## src/rtl/mul_recon_pkg.sv

```systemverilog
// Shared widths, FSM encoding and transistor counts for the quotient/divisor/remainder
// reconstructor and its cells.
package mul_recon_pkg;

  localparam int BW_Q  = 8;
  localparam int BW_B  = 5;
  localparam int BW_A  = BW_Q + BW_B;
  localparam int NUM_W = 51;

  typedef logic [NUM_W-1:0] tcount_t;
  typedef logic [1:0]       state_t;

  localparam state_t S_IDLE = 2'd0;
  localparam state_t S_CALC = 2'd1;
  localparam state_t S_DONE = 2'd2;

  // Per-cell transistor counts of the gate-level library.
  localparam tcount_t T_INV   = 51'd2;
  localparam tcount_t T_NAND2 = 51'd4;
  localparam tcount_t T_NOR2  = 51'd4;
  localparam tcount_t T_AND2  = 51'd6;
  localparam tcount_t T_XOR2  = 51'd12;
  localparam tcount_t T_HA    = 51'd14;
  localparam tcount_t T_FA    = 51'd28;
  localparam tcount_t T_MUXP  = 51'd12;
  localparam tcount_t T_FD2   = 51'd26;

  // Register bits: state 2, acc 13, mcand 13, mplier 5, cnt 3, result 13, valid 1.
  localparam int N_REG_BITS = 2 + BW_A + BW_A + BW_B + 3 + BW_A + 1;
  localparam int N_MUX_BITS = BW_A;

  // Counter incrementer, terminal-count compare and state decode.
  localparam tcount_t T_FSM = 3 * T_XOR2 + 2 * T_AND2 + 4 * T_NOR2 + 3 * T_INV + 2 * T_NAND2;

  typedef struct packed {
    logic [BW_Q-1:0] q;
    logic [BW_B-1:0] b;
    logic [BW_B-1:0] r;
  } req_t;

  function automatic logic [BW_A-1:0] zext_q(input logic [BW_Q-1:0] q);
    return {{(BW_A - BW_Q){1'b0}}, q};
  endfunction

  function automatic logic [BW_A-1:0] zext_b(input logic [BW_B-1:0] v);
    return {{(BW_A - BW_B){1'b0}}, v};
  endfunction

endpackage

```

## src/rtl/mul_recon_add13.sv

```systemverilog
// 13-bit ripple-carry adder from library half/full-adder cells; each cell
// reports its transistor count and the adder sums them.
module mul_recon_ha
  import mul_recon_pkg::*;
(
  input  logic              i_a,
  input  logic              i_b,
  output logic              o_s,
  output logic              o_c,
  output logic [NUM_W-1:0]  number
);
  assign o_s    = i_a ^ i_b;
  assign o_c    = i_a & i_b;
  assign number = T_HA;
endmodule

module mul_recon_fa
  import mul_recon_pkg::*;
(
  input  logic              i_a,
  input  logic              i_b,
  input  logic              i_c,
  output logic              o_s,
  output logic              o_c,
  output logic [NUM_W-1:0]  number
);
  assign o_s    = i_a ^ i_b ^ i_c;
  assign o_c    = (i_a & i_b) | (i_c & (i_a ^ i_b));
  assign number = T_FA;
endmodule

module add13
  import mul_recon_pkg::*;
(
  input  logic [12:0]       i_a,
  input  logic [12:0]       i_b,
  output logic [12:0]       o_s,
  output logic [NUM_W-1:0]  number
);
  logic [11:0]      w_c;
  logic             w_unused_c12;
  logic [NUM_W-1:0] w_cell_num [13];

  mul_recon_ha u_ha0 (
    .i_a    (i_a[0]),
    .i_b    (i_b[0]),
    .o_s    (o_s[0]),
    .o_c    (w_c[0]),
    .number (w_cell_num[0])
  );

  genvar g;
  generate
    for (g = 1; g < 12; g++) begin : g_fa
      mul_recon_fa u_fa (
        .i_a    (i_a[g]),
        .i_b    (i_b[g]),
        .i_c    (w_c[g-1]),
        .o_s    (o_s[g]),
        .o_c    (w_c[g]),
        .number (w_cell_num[g])
      );
    end
  endgenerate

  // The result never exceeds 13 bits, so the final carry is dropped.
  mul_recon_fa u_fa12 (
    .i_a    (i_a[12]),
    .i_b    (i_b[12]),
    .i_c    (w_c[11]),
    .o_s    (o_s[12]),
    .o_c    (w_unused_c12),
    .number (w_cell_num[12])
  );

  always_comb begin
    number = '0;
    for (int i = 0; i < 13; i++) begin
      number = number + w_cell_num[i];
    end
  end
endmodule

```

## src/rtl/mul_recon.sv

```systemverilog
// Sequential shift-add reconstructor: a = q*b + r over five iterations, the
// round-trip partner of the 8-bit/5-bit divider.
// Handshake: a request is taken on a rising edge where o_ready=1 and i_in_valid=1;
// the result is presented with o_out_valid=1 for exactly one cycle, no backpressure.
module mul_recon #(
  parameter int BW_Q = mul_recon_pkg::BW_Q,
  parameter int BW_B = mul_recon_pkg::BW_B,
  parameter int BW_A = BW_Q + BW_B
) (
  input  logic              clk,
  input  logic              rst,
  input  logic              i_in_valid,
  input  logic [BW_Q-1:0]   i_q,
  input  logic [BW_B-1:0]   i_b,
  input  logic [BW_B-1:0]   i_r,
  output logic              o_ready,
  output logic [BW_A-1:0]   o_a,
  output logic              o_out_valid,
  output logic [50:0]       number
);
  import mul_recon_pkg::*;

  logic [1:0]       r_state;
  logic [BW_A-1:0]  r_acc;
  logic [BW_A-1:0]  r_mcand;
  logic [BW_B-1:0]  r_mplier;
  logic [2:0]       r_cnt;
  logic [BW_A-1:0]  r_a;
  logic             r_out_valid;

  logic [1:0]       w_state_nxt;
  logic [BW_A-1:0]  w_acc_nxt;
  logic [BW_A-1:0]  w_mcand_nxt;
  logic [BW_B-1:0]  w_mplier_nxt;
  logic [2:0]       w_cnt_nxt;
  logic [BW_A-1:0]  w_a_nxt;
  logic             w_out_valid_nxt;

  logic [BW_A-1:0]  w_sum;
  logic [BW_A-1:0]  w_add_sel;
  logic [50:0]      w_add_num;
  logic             w_last;

  add13 u_add13 (
    .i_a    (r_acc),
    .i_b    (r_mcand),
    .o_s    (w_sum),
    .number (w_add_num)
  );

  // Per-bit MUXP: keep the accumulator or take the partial sum.
  genvar g;
  generate
    for (g = 0; g < BW_A; g++) begin : g_mux
      assign w_add_sel[g] = r_mplier[0] ? w_sum[g] : r_acc[g];
    end
  endgenerate

  assign w_last = (r_cnt == 3'(BW_B - 1));

  always_comb begin
    w_state_nxt     = r_state;
    w_acc_nxt       = r_acc;
    w_mcand_nxt     = r_mcand;
    w_mplier_nxt    = r_mplier;
    w_cnt_nxt       = r_cnt;
    w_a_nxt         = r_a;
    w_out_valid_nxt = 1'b0;
    case (r_state)
      S_IDLE: begin
        if (i_in_valid) begin
          w_acc_nxt    = zext_b(i_r);
          w_mcand_nxt  = zext_q(i_q);
          w_mplier_nxt = i_b;
          w_cnt_nxt    = 3'd0;
          w_state_nxt  = S_CALC;
        end
      end
      S_CALC: begin
        w_acc_nxt    = w_add_sel;
        w_mcand_nxt  = r_mcand << 1;
        w_mplier_nxt = r_mplier >> 1;
        w_cnt_nxt    = r_cnt + 3'd1;
        if (w_last) begin
          w_a_nxt         = w_add_sel;
          w_out_valid_nxt = 1'b1;
          w_state_nxt     = S_DONE;
        end
      end
      S_DONE: begin
        w_state_nxt = S_IDLE;
      end
      default: begin
        w_state_nxt = S_IDLE;
      end
    endcase
  end

  // FD2 banks; reset clears every register including the visible result.
  always_ff @(posedge clk) begin
    if (rst) begin
      r_state     <= S_IDLE;
      r_acc       <= '0;
      r_mcand     <= '0;
      r_mplier    <= '0;
      r_cnt       <= '0;
      r_a         <= '0;
      r_out_valid <= 1'b0;
    end else begin
      r_state     <= w_state_nxt;
      r_acc       <= w_acc_nxt;
      r_mcand     <= w_mcand_nxt;
      r_mplier    <= w_mplier_nxt;
      r_cnt       <= w_cnt_nxt;
      r_a         <= w_a_nxt;
      r_out_valid <= w_out_valid_nxt;
    end
  end

  assign o_ready     = (r_state == S_IDLE);
  assign o_a         = r_a;
  assign o_out_valid = r_out_valid;

  assign number = w_add_num
                + tcount_t'(N_MUX_BITS) * T_MUXP
                + tcount_t'(N_REG_BITS) * T_FD2
                + T_FSM;
endmodule
```

## config.mk

```make
export PLATFORM = asap7
export DESIGN_NAME = mul_recon
export DESIGN_NICKNAME = d
export VERILOG_FILES = /design/src/rtl/mul_recon_pkg.sv /design/src/rtl/mul_recon_add13.sv /design/src/rtl/mul_recon.sv
export SDC_FILE = /design/constraint.sdc
export NUM_CORES = 1
export LEC_CHECK = 0
export ABC_CLOCK_PERIOD_IN_PS = 1265
export BUFFER_PORTS_ARGS = -buffer_cell BUFx2_ASAP7_75t_R
export CORE_MARGIN = 1
export CORE_UTILIZATION = 50
export CORNER = TC
export CTS_BUF_LIST = BUFx2_ASAP7_75t_R BUFx4_ASAP7_75t_R BUFx8_ASAP7_75t_R
export DETAILED_ROUTE_END_ITERATION = 8
export PLACE_DENSITY = 0.85
export SLEW_MARGIN = 20
export SYNTH_ARGS = -nofsm -noshare
export SYNTH_HDL_FRONTEND = slang
export SYNTH_SLANG_ARGS = --single-unit
export TNS_END_PERCENT = 30
```

## constraint.sdc

```tcl
# times in ps, capacitances in fF
create_clock -name clk -period 1265 [get_ports clk]
set_input_delay 126.5 -clock clk [delete_from_list [all_inputs] [get_ports clk]]
set_output_delay 126.5 -clock clk [all_outputs]
set_load 2 [all_outputs]
```

**After elaboration in Yosys (flattened, before gate mapping)**

Index checks and enable logic that the tools add are counted.

- Bitwise operators: 60
- Equal/unequal tests: 4
- Reduce and logical (&&, ||, !) cells: 6
- Add/sub/neg operators: 1
- Shift-type cells: 0
- Multiply operators: 0
- Divide/modulo/power cells: 0
- Muxes and demuxes: 25
- Order comparisons: 0

Operators with widths:

| operator | count |
|---|---|
| $pmux 13 s2 | 2 |
| $mux 13 | 2 |
| $xor 1x1->1 | 25 |
| $and 1x1->1 | 23 |
| $mux 1 | 14 |
| $or 1x1->1 | 11 |
| $pmux 5 s2 | 1 |
| $pmux 3 s2 | 1 |
| $reduce_and 2->1 | 3 |
| $mux 5 | 1 |
| $mux 2 | 2 |
| $ne 2x2->1 const B | 2 |
| $pmux 2 s2 | 1 |
| $add 3x1->3 const B | 1 |
| $eq 3x3->1 const B | 1 |
| $mux 3 | 1 |
| $eq 2x1->1 const B | 1 |
| $logic_not 2->1 | 1 |
| $reduce_bool 2->1 | 1 |
| $reduce_or 2->1 | 1 |
| $not 1->1 | 1 |

- Bits of input ports: 21
- Word-level logic and storage cells: 103
- Register bits: 50
- Bits in writable memories: 0
- Output and inout port bits: 66
- ROM bits: 0
- Memories: 0
- Latch bits: 0

**Longest topological paths before layout**

- Depth in word-level cells: 26
- Depth in mapped cells: 25
- Gate-level depth less buffers: 25

**Cells and area by module**

A second synthesis with hierarchy kept.

- Cells, all modules: 2763
- Area, all modules: 298.044 µm²

Modules (own cells, without submodules):

| module | area an instance (µm²) | sequential area each (µm²) | cells each | times used |
|---|---|---|---|---|
| add13 | 192.952 | 0.000 | 1621 | 1 |
| mul_recon | 51.161 | 14.580 | 415 | 1 |
| mul_recon_fa | 4.155 | 0.000 | 56 | 12 |
| mul_recon_ha | 4.068 | 0.000 | 55 | 1 |

**Least setup slack after synthesis**

OpenSTA, ideal clock, no wires.

- Path kind: register to register
- Start point: register r_mcand[0]
- End point: register r_a[12], in the netlist o_a[12]
- Stages on the path, launching flop included: 26
- Arrival: 620.0 ps
- Required time: 1247.2 ps
- Path buffers: 0
- Setup time: 17.8 ps
- Slack: 627.1 ps
- Period minus slack after synthesis: 637.9 ps
- Cells stage by stage: DFFHQNx1 > NOR2x1 > FAx1 > INVx1 > FAx1 > INVx1 > FAx1 > INVx1 > FAx1 > INVx1 > FAx1 > INVx1 > FAx1 > INVx1 > FAx1 > INVx1 > FAx1 > INVx1 > FAx1 > INVx1 > FAx1 > FAx1 > XOR2x2 > OR3x1 > AND3x1 > OA21x2

- Longest elaborated chain between the ends: 25

Ends and longest elaborated chain:

| element | RTL line | source |
|---|---|---|
| start, declared | mul_recon.sv:25 | `logic [BW_A-1:0] r_mcand;` |
| start signal, assigned | mul_recon.sv:112 | `r_mcand <= w_mcand_nxt;` |
| $and 1x1->1 | mul_recon_add13.sv:13 | `assign o_c = i_a & i_b;` |
| $and 1x1->1 | mul_recon_add13.sv:28 | `assign o_c = (i_a & i_b) \| (i_c & (i_a ^ i_b));` |
| $or 1x1->1 | mul_recon_add13.sv:28 |  |
| $and 1x1->1 | mul_recon_add13.sv:28 |  |
| $or 1x1->1 | mul_recon_add13.sv:28 |  |
| $and 1x1->1 | mul_recon_add13.sv:28 |  |
| $or 1x1->1 | mul_recon_add13.sv:28 |  |
| $and 1x1->1 | mul_recon_add13.sv:28 |  |
| (+9 left out) | - |  |
| $and 1x1->1 | mul_recon_add13.sv:28 |  |
| $or 1x1->1 | mul_recon_add13.sv:28 |  |
| $and 1x1->1 | mul_recon_add13.sv:28 |  |
| $or 1x1->1 | mul_recon_add13.sv:28 |  |
| $and 1x1->1 | mul_recon_add13.sv:28 |  |
| $or 1x1->1 | mul_recon_add13.sv:28 |  |
| $xor 1x1->1 | mul_recon_add13.sv:27 | `assign o_s = i_a ^ i_b ^ i_c;` |
| $mux 1 | mul_recon.sv:55 | `assign w_add_sel[g] = r_mplier[0] ? w_sum[g] : r_acc[g];` |
| end signal, assigned | mul_recon.sv:115 | `r_a <= w_a_nxt;` |
| end, declared | mul_recon.sv:28 | `logic [BW_A-1:0] r_a;` |

Every way passes these cells.
A chain may end at the register's enable or synchronous reset.

**Worst setup path after layout**

Same ends and word-level chain as after synthesis.

==> summary.md <==
| Metric | Value |
|---|---|
| Status | `complete, no violations` |
| Reg2reg end | `o_a[12]` |
| R2R cell count | `25` |
| Drt total wl | `723 um` |
| Final Net Count | `between 300 and 400` |
| Setup CP Type | `reg -> reg` |
| Minimum clock period | `approximately 670 ps` |
| CP dominant cell by count | `FAx1` |
| Chip width | `11.30 um` |
| Clock Skew | `6.329 ps` |
| Unrepaired setup endpoints after global routing | `no` |
| Iter 0 DRT Violations | `just under 60` |
| DP Area | `44.12 um^2` |
| R2r startpoint | `r_mcand[0]` |
| Std-Cell Rows | `34` |
| Hold buffers post-CTS | `0` |
| Worst path max stage delay | `73 ps` |
| Core Util, Final | `52.84%` |
| First-pass GRT wire length | `between 1 and 1.5 mm` |
| Hold Violations, Final | `0` |
| Ys Warns | `1` |
| Most frequent cells in the layout | `INVx1 (55), DFFHQNx1 (50), TIELOx1 (44), BUFx2 (41), OA211x2 (26)` |
| Worst path depth | `25` |
| Setup TNS | `0 ps` |
| Die Span Y | `11.30 um` |
| CTS Sinks | `50` |
| Fill count | `approximately 430` |
| Avg Inst Size Synth | `0.1249 um^2` |
| Sequential share of the synthesized area | `33.73%` |
| Hold crit path type | `reg -> reg` |
| Number of port buffers | `35` |
| CTS max path bufs | `2` |
| ANT cells | `0` |
| Max_slew headroom | `about 37%` |
| Total CTS buffers | `5` |
| Mapped Cells | `346` |
| Critical Path Source | `r_mcand[0]` |
| Critical path endpoint category | `flop` |
| Largest delay share family, worst path | `adder cells` |
| DRC viols | `0` |
| Tcrit/Tclk final | `52.63%` |
| Aggregate global routing overflow | `0` |
| Pin count of the biggest net entering global routing | `28` |
| Worst-Skew Late Latency | `between 50 and 60 ps` |
| Commonest non-fill, non-tap cell in the layout | `INVx1` |
| Gpl congestion | `0.5381` |
| Critical Path RT | `1311 ps` |
| CTS H-tree depth | `2` |
| Vias per inst | `6.337` |
| Fmax | `1502 MHz` |
| Number of global-route vias before repair | `2,728` |
| Worst setup SP type | `flop` |
| Avg WL per Cell | `1.670 um` |
| Worst-Margin Slew | `202.4 ps` |
| Core footprint | `84.77 um^2` |
| Unique masters post-synth | `36` |
| Layout cell share with drive strength beyond 1 | `31.51%` |
| Clock transition at path regs | `44 ps` |
| Max Cap Viol | `0` |
| Max-slew violation count | `0` |
| Gr usage total | `under 10%` |
| Starting density of the core | `51.00%` |
| # resized after CTS | `0` |
| Crit-path max FO | `4` |
| Final ANT Viol Nets | `0` |
| Area Overhead vs Synth | `3.608%` |
| Seq cells post-synth | `50` |
| Post-Syn Area | `43.23 um^2` |
| Routed via count | `2,744` |
| R2R setup slack | `599 ps` |
| CP Capture Point | `o_a[12]` |
| Leak | `around 35 nW` |
| Setup bufs post-CTS | `0` |
| Die area | `127.6 um^2` |
| Final instance area | `44.79 um^2` |
| Crit path buf inv count | `9` |
| Power density over the cells | `between 2000 and 2500 nW/um^2` |
| Hpwl dp | `535.1 um` |
| CTS tree | `built` |
| First-pass DRT Iterations | `4` |
| Final setup vio count | `0` |
| CTS root buffer | `BUFx2` |
| Top-Level Pins | `87` |
| Crit path DAT | `712 ps` |
| Max VDD drop | `0.5667 mV` |
| Power consumption | `roughly 0.09 mW` |
| Slowest cell on crit path | `DFFHQNx1` |
-- per-stage QoR --
step,std cells,hold WS (ps),setup WS (ps)
floorplan,395,55.42,627.1
global placement,425,57.36,606.0
detailed placement,425,57.63,599.1
CTS,433,56.88,592.3
global route,433,58.77,557.8
finish,433,56.88,599.2
-- cell usage after synthesis, drive strengths merged --
master | instances | area share (%)
AND2 | 24 | 4.9
AND3 | 4 | 0.81
AND4 | 1 | 0.24
AND5 | 1 | 0.67
AO21 | 5 | 1.0
AO32 | 6 | 1.6
AOI21 | 4 | 1.1
AOI211 | 19 | 7.7
AOI221 | 1 | 0.47
BUF | 73 | 13
DFFHQN | 50 | 34
FA | 11 | 5.2
INV | 57 | 5.9
NAND2 | 8 | 1.8
NAND3 | 1 | 0.37
NOR2 | 5 | 1.0
OA21 | 8 | 1.9
OA211 | 26 | 7.0
OA22 | 1 | 0.34
OA222 | 1 | 0.40
OAI21 | 14 | 3.8
OAI22 | 9 | 3.0
OR2 | 6 | 1.2
OR3 | 4 | 0.81
OR4 | 2 | 0.47
OR5 | 1 | 0.27
TIEHI | 1 | 0.10
TIELO | 1 | 0.10
XNOR2 | 1 | 0.37
XOR2 | 1 | 0.37
-- routing by layer --
metal | routed length, um | part of all wire [%] | up-vias | global-route usage [%]
M1 | - | - | 1055 | -
M7 | 0 | 0 | - | 0
M3 | 329 | 46 | 186 | 14.19
M6 | 0 | 0 | 0 | 0
M5 | 42 | 5.8 | 0 | 2.446
M4 | 88 | 12 | 57 | 3.132
M2 | 263 | 36 | 1446 | 15.53
-- sequential cells by signal, summed over array words and instances (netlist names) --
register	flops
r_cnt	3
r_mcand	13
o_out_valid	1
r_state	2
o_a	13
r_acc	13
r_mplier	5
-- worst min path at each step --
stage,from,to,depth (start not counted)
5_1_grt,r_mcand[7],r_mcand[7],1
4_1_cts,r_mplier[1],r_mplier[1],1
3_5_place_dp,r_mplier[1],r_mplier[1],1
6_report,o_a[3],o_a[3],1
3_3_place_gp,r_mplier[1],r_mplier[1],1
2_1_floorplan,r_mplier[1],r_mplier[1],1
-- kinds of logic after synthesis --
kind of cell	synth area share (%)
buffers and inverters	19.33
AO/OA/AOI/OAI	28.33
AND/OR/NAND/NOR	12.48
flip-flops	33.73
adder cells (fa/ha/maj)	5.194
XOR/XNOR	0.7420
other	0.2024
-- where the power goes --
| part | switching (mW) | internal (mW) |
|---|---|---|
| logic | 0.0103 | 0.00654 |
| clock network | 0.0147 | 0.00768 |
| registers | 0.00235 | 0.0485 |
| total | 0.0273 | 0.0627 |
-- worst register-to-register path: stages, from the launching register on --
cell and delay [ps]:
DFFHQNx1 73, NOR2x1 24, FAx1 25, INVx1 18, FAx1 24, INVx1 19, FAx1 24, INVx1 19
FAx1 24, INVx1 18, FAx1 24, INVx1 18, FAx1 25, INVx1 19, FAx1 24, INVx1 19
FAx1 24, INVx1 19, FAx1 24, INVx1 19, FAx1 34, FAx1 27, XOR2x2 46, OR3x1 19
AND3x1 24, OA21x2 21
-- final cells by class --
class | instances | area, um^2 | share of cell area [%]
Clock buffer | 7 | 0.6124 | 1.367
Clock inverter | 1 | 0.05832 | 0.1302
Inverter | 57 | 2.566 | 5.729
Multi-Input combinational cell | 164 | 20.21 | 45.12
Sequential cell | 50 | 14.58 | 32.55
Tap cell | 68 | 1.983 | 4.427
Tie cell | 51 | 2.231 | 4.980
Timing Repair Buffer | 35 | 2.552 | 5.697
Note: power is estimated with default switching activity, not from simulation.
